<file path="src/rtl/serial_addsub_ctrl_pkg.sv">
// Shared definitions for the bit-serial add/subtract sequencer: the default
// datapath width and the sequencer state encodings.
package serial_addsub_ctrl_pkg;

    localparam int DATA_WIDTH = 32;

    typedef enum logic [1:0] {
        SAS_IDLE = 2'b00,
        SAS_RUN  = 2'b01,
        SAS_FIN  = 2'b10
    } sas_state_t;

endpackage

</file>
<file path="src/rtl/serial_addsub_ctrl_full_adder.sv">
// Single-bit full adder cell, purely combinational; the only arithmetic
// element of the serial sequencer.
module serial_addsub_ctrl_full_adder (
    input  logic a,
    input  logic b,
    input  logic ci,
    output logic s,
    output logic co
);

    assign s  = a ^ b ^ ci;
    assign co = (a & b) | (ci & (a ^ b));

endmodule

</file>
<file path="src/rtl/serial_addsub_ctrl.sv">
// Bit-serial add/subtract sequencer: one shared full adder processes the
// operands LSB first over WIDTH cycles, yielding result, carry-out and overflow.
module serial_addsub_ctrl
    import serial_addsub_ctrl_pkg::*;
#(
    parameter int WIDTH = DATA_WIDTH,
    parameter int CNT_W = $clog2(WIDTH)
) (
    input  logic             CLK,
    input  logic             RST,
    input  logic             START,
    input  logic             OP,
    input  logic [WIDTH-1:0] A,
    input  logic [WIDTH-1:0] B,
    output logic [WIDTH-1:0] RESULT,
    output logic             CO,
    output logic             OVF,
    output logic             BUSY,
    output logic             DONE
);

    sas_state_t       state;
    logic [WIDTH-1:0] a_sh;
    logic [WIDTH-1:0] b_sh;
    logic             carry;
    logic             cmsb;
    logic [CNT_W-1:0] cnt;
    logic             fa_s;
    logic             fa_co;

    serial_addsub_ctrl_full_adder u_full_adder (
        .a  (a_sh[0]),
        .b  (b_sh[0]),
        .ci (carry),
        .s  (fa_s),
        .co (fa_co)
    );

    always_ff @(posedge CLK) begin
        if (!RST) begin
            state  <= SAS_IDLE;
            a_sh   <= '0;
            b_sh   <= '0;
            carry  <= 1'b0;
            cmsb   <= 1'b0;
            cnt    <= '0;
            RESULT <= '0;
            CO     <= 1'b0;
            OVF    <= 1'b0;
        end else begin
            case (state)
                SAS_IDLE: begin
                    if (START) begin
                        // Subtract as A + ~B + 1: invert B and seed the carry with OP.
                        a_sh   <= A;
                        b_sh   <= B ^ {WIDTH{OP}};
                        carry  <= OP;
                        cnt    <= '0;
                        RESULT <= '0;
                        CO     <= 1'b0;
                        OVF    <= 1'b0;
                        state  <= SAS_RUN;
                    end
                end
                SAS_RUN: begin
                    RESULT <= {fa_s, RESULT[WIDTH-1:1]};
                    a_sh   <= a_sh >> 1;
                    b_sh   <= b_sh >> 1;
                    carry  <= fa_co;
                    cnt    <= cnt + 1'b1;
                    if (cnt == CNT_W'(WIDTH - 2)) begin
                        cmsb <= fa_co;
                    end
                    if (cnt == CNT_W'(WIDTH - 1)) begin
                        CO    <= fa_co;
                        OVF   <= cmsb ^ fa_co;
                        state <= SAS_FIN;
                    end
                end
                SAS_FIN: begin
                    state <= SAS_IDLE;
                end
                default: begin
                    state <= SAS_IDLE;
                end
            endcase
        end
    end

    assign BUSY = (state == SAS_RUN);
    assign DONE = (state == SAS_FIN);

endmodule
</file>
<file path="config.mk">
export PLATFORM = asap7
export DESIGN_NAME = serial_addsub_ctrl
export DESIGN_NICKNAME = d
export VERILOG_FILES = /design/src/rtl/serial_addsub_ctrl_pkg.sv /design/src/rtl/serial_addsub_ctrl_full_adder.sv /design/src/rtl/serial_addsub_ctrl.sv
export SDC_FILE = /design/constraint.sdc
export NUM_CORES = 1
export LEC_CHECK = 0
export ABC_AREA = 1
export BUFFER_PORTS_ARGS = -buffer_cell BUFx2_ASAP7_75t_R
export CORE_ASPECT_RATIO = 1.1
export CORE_UTILIZATION = 61
export CORNER = TC
export DETAILED_ROUTE_END_ITERATION = 7
export PLACE_DENSITY = 0.88
export SETUP_SLACK_MARGIN = 20.0
export SKIP_LAST_GASP = 1
export SLEW_MARGIN = 20
export SYNTH_ARGS = -nofsm -noshare
export SYNTH_HDL_FRONTEND = slang
export SYNTH_SLANG_ARGS = --single-unit
</file>
<file path="constraint.sdc">
# times in ps, capacitances in fF
create_clock -name CLK -period 350 [get_ports CLK]
set_input_delay 70 -clock CLK [delete_from_list [all_inputs] [get_ports CLK]]
set_output_delay 70 -clock CLK [all_outputs]
set_load 1 [all_outputs]
</file>
==> results of run 1 <==
layer usage:
layer	part of all wire [%]	track usage [%]	vias to the layer above
M7	0	0	-
M5	5.6	4.49	2
M4	8.8	2.69	82
M1	-	-	2063
M6	0	0	0
M2	36	19.9	2754
M3	50	18.6	280
per-stage QoR:
step / hold WS (ps) / util [%] / power (mW) / setup slack, ps
after global routing: 29.2 / 69.3 / 0.817 / 20.8
after CTS: 31.1 / 69.3 / 0.797 / 28.8
after detailed placement: 59.8 / 67.2 / 0.579 / 65.9
after floorplan: 56.9 / - / 0.563 / 116
final: 32.5 / 69.3 / 0.795 / 28.7
after global placement: 59.4 / 67.2 / 0.577 / 69.9
cells by family (layout without fill, tap and decap cells):
logic type | after synthesis | count (layout) | synth area share, %
flip-flops | 107 | 107 | 40.6
XOR/XNOR | 33 | 33 | 6.88
buffers and inverters | 101 | 178 | 9.41
AND/OR/NAND/NOR | 76 | 77 | 9.07
AO/OA/AOI/OAI | 239 | 239 | 33.8
adder cells (fa/ha/maj) | 1 | 1 | 0.266
how the worst min path moves through the flow:
stage | slack [ps] | start | endpoint
after global placement | 59 | cnt[4] | cnt[4]
after detailed placement | 60 | cnt[4] | cnt[4]
after CTS | 31 | A[31] | a_sh[31]
final | 33 | A[31] | a_sh[31]
after global routing | 29 | A[31] | a_sh[31]
after floorplan | 57 | cnt[4] | cnt[4]
power groups by stage:
| stage | combinational, mW | sequential [mW] | clock (mW) |
|---|---|---|---|
| after floorplan | 0.147 | 0.416 | 0 |
| after global placement | 0.160 | 0.417 | 0 |
| after detailed placement | 0.162 | 0.418 | 0 |
| after CTS | 0.163 | 0.402 | 0.231 |
| after global routing | 0.171 | 0.403 | 0.242 |
| final | 0.163 | 0.402 | 0.230 |
critical path, stage by stage, from the launching register on:
cell	delay [ps]
DFFHQNx1	85
INVx2	15
AO21x2	32
BUFx10	34
AOI21x1	58
OAI21x1	24
NOR2x2	12
sequential cells by signal (all words and copies together), names as in the netlist:
register  flops
carry         1
RESULT       32
OVF           1
CO            1
cmsb          1
a_sh         32
cnt           5
state         2
b_sh         32
area by class of cell:
cell class | instances | area share, %
Clock buffer | 11 | 1.82
Clock inverter | 5 | 0.920
Sequential cell | 107 | 36.5
Tap cell | 86 | 2.93
Inverter | 51 | 2.74
Timing Repair Buffer | 111 | 10.1
Multi-Input combinational cell | 350 | 45.0
timing repair:
action / 4_1_cts / 5_1_grt
setup buffers: 1 / 0
resized for setup: 0 / 1
endpoints found under the setup margin: 1 / 1
cloned: 1 / 0
endpoints found under the hold margin: 0 / 0
pin swaps: 1 / 0
layout by cell type, fill, tap and decap left out, types with 3 or more instances in the layout:
cell	count
DFFHQNx1	107
BUFx2	103
AOI21x1	67
AO21x1	66
INVx1	46
NAND2x1	38
OA21x2	36
AO32x1	32
XNOR2x2	32
AO22x1	31
NOR2x1	22
BUFx4	9
OR3x1	4
OAI21x1	4
AND2x2	4
INVx2	3
AND3x1	3
BUFx10	3
BUFx6f	3
==> summary.md, run 1 <==
| Metric | Value |
|---|---|
| Root Buffer | BUFx4 |
| Max_slew headroom | between 40 and 50% |
| Hold depth | 4 |
| Nets | between 600 and 700 |
| DR iter-0 viols | 186 |
| Synth warnings | 1 |
| Synth area leader | DFFHQNx1 |
| Total of max-cap violations | 0 |
| Required time worst endpoint | around 410 ps |
| Mapped Avg Cell Area | 0.138 um^2 |
| Synth area leaders | DFFHQNx1 (41%), AOI21x1 (10%), AO21x1 (7.5%) |
| Proportion of layout cells with a drive suffix above 1 | about 33% |
| FF-to-FF path depth | 6 |
| Sw frac | between 20% and 30% |
| Crit path capture | OVF |
| Net Switching | 0.229 mW |
| Ports | between 100 and 150 |
| DRT Wirelength | between 1000 and 1500 um |
| HPWL after detailed placement | 878 um |
| Fmax | slightly above 3000 MHz |
| R2r endpoint | OVF |
| CTS buffer count | 9 |
| CP Max Fanout | approximately 100 |
| Sequential share of power | roughly half |
| WL M4 | around 120 um |
| Final period util | 91.8% |
| Worst vdd ir | ~6.0 mV |
| Clock Pin Slew Worst Setup and Hold Paths | ~32 ps |
| ANT cells | 0 |
| Min Tclk post-route | around 320 ps |
| First-pass GRT wire length | 2210 um |
| Vias in the first global route | around 5000 |
| Post-CTS Hold Buffers | 0 |
| Power Density | just over 9000 nW/um^2 |
| Post-synthesis cell type count | 29 |
| Antenna Nets Post-Route | 0 |
| CP Class | flop to flop |
| Internal Power | about 0.57 mW |
| Rows | 43 |
| FF+latch count, synth | between 100 and 150 |
| Final Non-Filler Cells | between 700 and 800 |
| CTS max path bufs | 2 |
| DR DRC count | 0 |
| Worst Max-Slew Pin Slew | 177 ps |
| Status | finished clean |
| TritonRoute pass-1 iters | 3 |
| Sequential cell area | roughly 31 um^2 |
| Clock skew | 5.27 ps |
| Die height | roughly 14 um |
| Initial Util | between 60 and 70% |
| Fin. max-slew vios | 0 |
| TritonCTS clock tree | built |
| Mapped Cells | between 500 and 600 |
| Seq/Total Area, Yosys | 40.6% |
| # setup viols final | 0 |
| Die area | around 170 um^2 |
| Clock Latency Late Sink | between 60 and 70 ps |
| Placement-stage cell area | ~83 um^2 |
| Fillers | 647 |
| M3 wire len | 667 um |
| Die W | between 10 and 15 um |
| Post-route cell area | 85.6 um^2 |
| RSZ-0062 raised after global routing | false |
| Count leader, synth | DFFHQNx1 |
| Core Footprint | 124 um^2 |
| DR vias/cell | approximately 7 |
| Fraction of registers with async set/reset | 0% |
| Critical Path AT | approximately 380 ps |
| Dpl cells | roughly 700 |
| Largest net degree at the start of global routing | between 100 and 150 |
| Synth top area share | 40.6% |
| Hold Fails Final Rpt | 0 |
| Commonest cells in the synthesized netlist | DFFHQNx1 (107), AOI21x1 (67), AO21x1 (66) |
| Vias post-DR | 5181 |
| Pleak | 67.2 nW |
| R2r setup slk | about 29 ps |
| Primary FF master, synth | DFFHQNx1 |
| Area Growth Syn to Fin | 11.3% |
| H-Tree Level Count | 3 |
| Grt ovf | 0 |
| Area occupied by multi-input gates | 38.5 um^2 |
| Combinational Power Share | between 20 and 25% |
| PortBufs | 103 |
| Element type at the critical path start | flop |
| Mapped Nets | ~630 |
| Clock power frac | just under 30% |
| Setup TNS | 0 ps |
| CTS sink cnt | 107 |
| Reg-to-reg startpoint | state[1] |
| Global placer's final weighted congestion | between 0.5 and 0.6 |
| Wl on M2 | between 400 and 500 um |
| Worst setup EP type | flop |
| Min-delay worst type | primary input to flop |
| Mapped cell area | just under 80 um^2 |
| WL per Instance | between 1.5 and 2 um |
| Crit. Startpoint | state[1] |
| Total track usage | 9.32% |
(Power assumes the default switching activity.)
==> run 2, diff against run 1 <==
- PLACE_DENSITY: 0.88 -> unset
- PLACE_DENSITY_LB_ADDON: unset -> 0.15
- REMOVE_ABC_BUFFERS: unset -> 1
==> run 2 against run 1 <==
Effect of this change: global-route usage about the same; count of clock-buffer cells in the layout grew 5; worst hold slack better by 0.76 ps; die area unchanged; clock skew shrank 0.80 ps; via count decreased by 1.1%; register-to-register slack improved by 16 ps; first-iteration DRC count shrank 22%; cell count rose by 0.28%; wire length shrank 1.6%; critical path type is now flop to primary output.
==> summary.md, run 2 (synthesized netlist as in run 1, its figures left out) <==
| Metric | Value |
|---|---|
| CTS buffer count | 9 |
| Sequential cell area | 31.2 um^2 |
| Status | finished clean |
| Min-delay worst type | primary input to flop |
| CP Class | flop to primary output |
| Combinational Power Share | a little over a fifth |
| Largest registers | RESULT x32, a_sh x32, b_sh x32 |
| DR vias/cell | 7.08 |
| WL per Instance | roughly 1.8 um |
| Proportion of layout cells with a drive suffix above 1 | around 33% |
| Crit. Startpoint | state[1] |
| Hold Fails Final Rpt | 0 |
| Fillers | about 670 |
| CTS sink cnt | 107 |
| Most common cell after layout, fill and taps aside | DFFHQNx1 |
| Required time worst endpoint | 280 ps |
| Fin. max-slew vios | 0 |
| FF-to-FF path depth | 5 |
| Dpl cells | between 700 and 800 |
| Die W | approximately 13 um |
| Power Density | between 8000 and 9000 nW/um^2 |
| Hold WS | 33.3 ps |
| Core Footprint | about 120 um^2 |
| CP bufs+invs | 2 |
| Vias post-DR | around 5100 |
| First-pass GRT wire length | ~2200 um |
| RSZ-0062 raised after global routing | false |
| TritonRoute pass-1 iters | 4 |
| Post-CTS setup buffer count | 0 |
| Clock Pin Slew Worst Setup and Hold Paths | approximately 29 ps |
| CP Depth | 3 |
| Worst vdd ir | 6.48 mV |
| Largest net degree at the start of global routing | 100 |
| Fmax | about 3200 MHz |
| R2r endpoint | a_sh[29] |
| Wl on M2 | roughly 500 um |
| Rows | 43 |
| R2r setup slk | 44 ps |
| Grt ovf | 0 |
| Die area | around 170 um^2 |
| # setup viols final | 0 |
| Critical Path AT | around 240 ps |
| Reg-to-reg startpoint | state[0] |
| Clock Latency Late Sink | approximately 65 ps |
| Internal Power | 0.558 mW |
| HPWL after detailed placement | 886 um |
| Clock power frac | a little over a quarter |
| WL M4 | 103 um |
| Area occupied by multi-input gates | roughly 38 um^2 |
| Sequential share of power | about 53% |
| Min Tclk post-route | between 300 and 400 ps |
| DRT Wirelength | approximately 1300 um |
| DR DRC count | 0 |
| Vias in the first global route | roughly 5100 |
| Element type at the critical path start | flop |
| ANT cells | 0 |
| Area Growth Syn to Fin | 10.7% |
| Clock skew | approximately 4.5 ps |
| Global placer's final weighted congestion | roughly 0.53 |
| CP Max Fanout | 37 |
| M3 wire len | 646 um |
| Antenna Nets Post-Route | 0 |
| Die height | ~14 um |
| Net Switching | between 0.2 and 0.25 mW |
| Post-layout util | between 60% and 70% |
| Count of cells resized by post-cts repair | 0 |
| Crit-path cells | NAND2x2 -> INVx4 -> BUFx2 |
| Most frequent cells in the layout | DFFHQNx1 (107), BUFx2 (106), AOI21x1 (67) |
| Hold depth | 4 |
| Hold worst-path end | a_sh[31] |
| Post-CTS Hold Buffers | 0 |
| DR iter-0 viols | ~150 |
| Nets | 701 |
| Pleak | roughly 67 nW |
| Root Buffer | BUFx4 |
| Top cell family by delay on the critical path | flip-flops |
| Worst setup EP type | primary output |
| Critical path's largest stage delay | around 77 ps |
| Initial Util | slightly above 60% |
| PortBufs | around 100 |
| Hold path start | A[31] |
| Ports | about 100 |
| Total of max-cap violations | 0 |
| Final Non-Filler Cells | around 720 |
| Final period util | between 80 and 90% |
| TritonCTS clock tree | built |
| CTS max path bufs | 2 |
| Sw frac | a little over a quarter |
| Worst Max-Slew Pin Slew | 259 ps |
| H-Tree Level Count | 3 |
| Max_slew headroom | a little under a fifth |
| Critical-path top delay cell | DFFHQNx1 |
| Total track usage | roughly a tenth |
[run 2: tightest hold or removal path: stages]
cell	delay (ps)
BUFx2	15
INVx1	6
OR3x1	15
AOI21x1	9
[run 2: layout make-up]
| class | count | area share, % |
|---|---|---|
| repair buffers | 114 | 10.4 |
| well taps | 86 | 2.95 |
| inverters | 51 | 2.76 |
| multi-input cells | 349 | 45.2 |
| flip-flops and latches | 107 | 36.7 |
| clock buffers | 16 | 2.09 |
[run 2: worst max path at each step]
stage          endpoint  slack (ps)
6_report           BUSY          36
5_1_grt            DONE          25
4_1_cts            DONE          38
3_5_place_dp        OVF          59
3_3_place_gp        OVF          64
2_1_floorplan   a_sh[0]        -162
[run 2: per-stage QoR]
step           setup slack (ps)  setup TNS [ps]  cell area (um^2)  total power, mW
2_1_floorplan              -162           -9058              72.0            0.544
3_3_place_gp               63.6               0              83.3            0.579
3_5_place_dp               59.1               0              83.3            0.580
4_1_cts                    37.9               0              85.1            0.767
5_1_grt                    24.7               0              85.1            0.787
6_report                   35.8               0              85.1            0.766
[run 2: layer usage]
| layer | vias up | track usage [%] | part of all wire, % |
|---|---|---|---|
| M7 | - | 0 | 0 |
| M6 | 0 | 0 | 0 |
| M5 | 0 | 3.96 | 4.6 |
| M4 | 71 | 2.87 | 7.9 |
| M3 | 258 | 18.8 | 49 |
| M2 | 2727 | 20.2 | 38 |
| M1 | 2066 | - | - |
[run 2: power groups by stage]
| stage | registers, mW | clock network [mW] | logic [mW] |
|---|---|---|---|
| 4_1_cts | 0.403 | 0.202 | 0.163 |
| 2_1_floorplan | 0.416 | 0 | 0.128 |
| 3_5_place_dp | 0.418 | 0 | 0.163 |
| 6_report | 0.402 | 0.200 | 0.163 |
| 5_1_grt | 0.404 | 0.213 | 0.171 |
| 3_3_place_gp | 0.417 | 0 | 0.161 |
==> run 3, diff against run 2 <==
- REMOVE_ABC_BUFFERS: 1 -> unset
==> run 3 against run 2 <==
Effect of this change: setup slack worse by 2.8 ps; largest cell class unchanged; critical endpoint unchanged; sequential power about the same; via count about the same; worst hold slack worse by 0.10 ps.
==> summary.md, run 3 (synthesized netlist as in run 1, its figures left out) <==
| Metric | Value |
|---|---|
| WL per Instance | 1.83 um |
| Min Tclk post-route | 317 ps |
| Min-delay worst type | primary input to flop |
| # setup viols final | 0 |
| CTS sink cnt | ~110 |
| CTS buffer count | 9 |
| DR iter-0 viols | 140 |
| Global placer's final weighted congestion | around 0.52 |
| Power Density | 8940 nW/um^2 |
| Antenna Nets Post-Route | 0 |
| Fin. max-slew vios | 0 |
| PortBufs | between 100 and 150 |
| Final period util | 90.6% |
| Required time worst endpoint | 280 ps |
| CP Max Fanout | 37 |
| Fillers | 675 |
| M3 wire len | 644 um |
| Setup TNS | 0 ps |
| Max_slew headroom | between 30% and 40% |
| CTS max path bufs | 2 |
| DRT Wirelength | roughly 1300 um |
| DR DRC count | 0 |
| H-Tree Level Count | 3 |
| Total track usage | under 10% |
| Hold depth | 4 |
| Clock skew | around 5.8 ps |
| Element type at the critical path start | flop |
| TritonCTS clock tree | built |
| Clock Latency Late Sink | slightly below 70 ps |
| Area Growth Syn to Fin | 10.3% |
| Worst setup EP type | primary output |
| Pleak | approximately 66 nW |
| Vias post-DR | approximately 5000 |
| Die W | approximately 13 um |
| Uppermost routed layer | M5 |
| WL M4 | ~110 um |
| Die height | around 14 um |
| DR vias/cell | 7.11 |
| Ports | about 100 |
| Critical Path AT | 247 ps |
| Sequential cell area | about 31 um^2 |
| Area occupied by multi-input gates | 38.4 um^2 |
| Status | finished clean |
| First-pass GRT wire length | between 2000 and 2500 um |
| ANT cells | 0 |
| Total of max-cap violations | 0 |
| Dpl cells | slightly above 700 |
| CP Class | flop to primary output |
| Die area | roughly 170 um^2 |
| Grt ovf | 0 |
| Wl on M2 | approximately 500 um |
| Final Non-Filler Cells | approximately 720 |
| Proportion of layout cells with a drive suffix above 1 | between 30% and 40% |
| FF-to-FF path depth | 6 |
| Count of cells resized by post-cts repair | 0 |
| Worst vdd ir | around 6.5 mV |
| Hold Fails Final Rpt | 0 |
| Largest net degree at the start of global routing | 104 |
| Post-CTS setup buffer count | 0 |
| Hold worst-path end | a_sh[31] |
| R2r setup slk | 67 ps |
| TritonRoute pass-1 iters | 3 |
| Most frequent cells in the layout | DFFHQNx1 (106), BUFx2 (103), AOI21x1 (67) |
| Root Buffer | BUFx4 |
| Initial Util | ~62% |
| Hold path start | A[31] |
| Rows | 43 |
| HPWL after detailed placement | slightly below 900 um |
| Reg-to-reg startpoint | state[1] |
| Worst Max-Slew Pin Slew | between 150 and 200 ps |
| Vias in the first global route | roughly 5000 |
| Most common cell after layout, fill and taps aside | DFFHQNx1 |
| Fmax | 3150 MHz |
| Largest registers | RESULT x32, a_sh x32, b_sh x32 |
| Clock Pin Slew Worst Setup and Hold Paths | approximately 32 ps |
| RSZ-0062 raised after global routing | false |
| Nets | roughly 700 |
| R2r endpoint | OVF |
| Post-CTS Hold Buffers | 0 |
| Core Footprint | between 100 and 150 um^2 |
==> run 3: changes by cell type in the layout (fill, tap and decap cells not counted), moves of 2 or more <==
| cell | before | now |
|---|---|---|
| BUFx4f | 2 | 0 |
| BUFx6f | 6 | 4 |
| BUFx2 | 106 | 103 |
| INVx6 | 0 | 3 |
| INVx3 | 1 | 3 |
==> run 3: layout make-up <==
class | instances | area share, %
Clock buffer | 9 | 1.08
Inverter | 51 | 2.77
Multi-Input combinational cell | 349 | 45.3
Tap cell | 86 | 2.96
Clock inverter | 7 | 0.877
Timing Repair Buffer | 112 | 10.2
Sequential cell | 107 | 36.8
==> run 3: worst max path at each step <==
stage                   from  endpoint  slack, ps  cells past startpoint
floorplan            b_sh[0]       OVF        116                      6
global placement          OP  b_sh[22]         73                      4
detailed placement        OP   b_sh[5]         71                      4
CTS                 state[0]      DONE         32                      4
global route        state[1]      BUSY         21                      3
finish              state[1]      BUSY         33                      3
==> run 3: metrics by stage <==
stage          utilization (%)  cell area (um^2)  worst slack [ps]  power (mW)  hold WS (ps)
6_report                  68.7              84.8              33.0       0.758          33.2
5_1_grt                   68.7              84.8              20.8       0.781          28.5
4_1_cts                   68.7              84.8              32.0       0.761          30.6
3_5_place_dp              67.3              83.1              70.9       0.580          59.7
3_3_place_gp              67.3              83.1              73.0       0.577          59.3
2_1_floorplan                -              76.9               116       0.563          56.9
==> run 3: worst max-delay path, cell delays in order (launching register included) <==
cell      delay [ps]
DFFHQNx2          79
NAND2x2           27
INVx4             25
BUFx2             35
==> run 3: layer usage <==
layer	vias up	track usage, %
M1	2062	-
M2	2710	20.6
M3	285	18.5
M4	70	2.80
M5	0	4.05
M6	0	0
M7	-	0
==> run 3: power breakdown <==
| part | leakage, nW | switching [mW] | total [mW] | internal (mW) |
|---|---|---|---|---|
| Sequential | 24.0 | 0.0122 | 0.402 | 0.390 |
| Combinational | 40.2 | 0.0843 | 0.162 | 0.0779 |
| Clock | 2.02 | 0.134 | 0.194 | 0.0600 |
| Total | 66.3 | 0.231 | 0.758 | 0.528 |
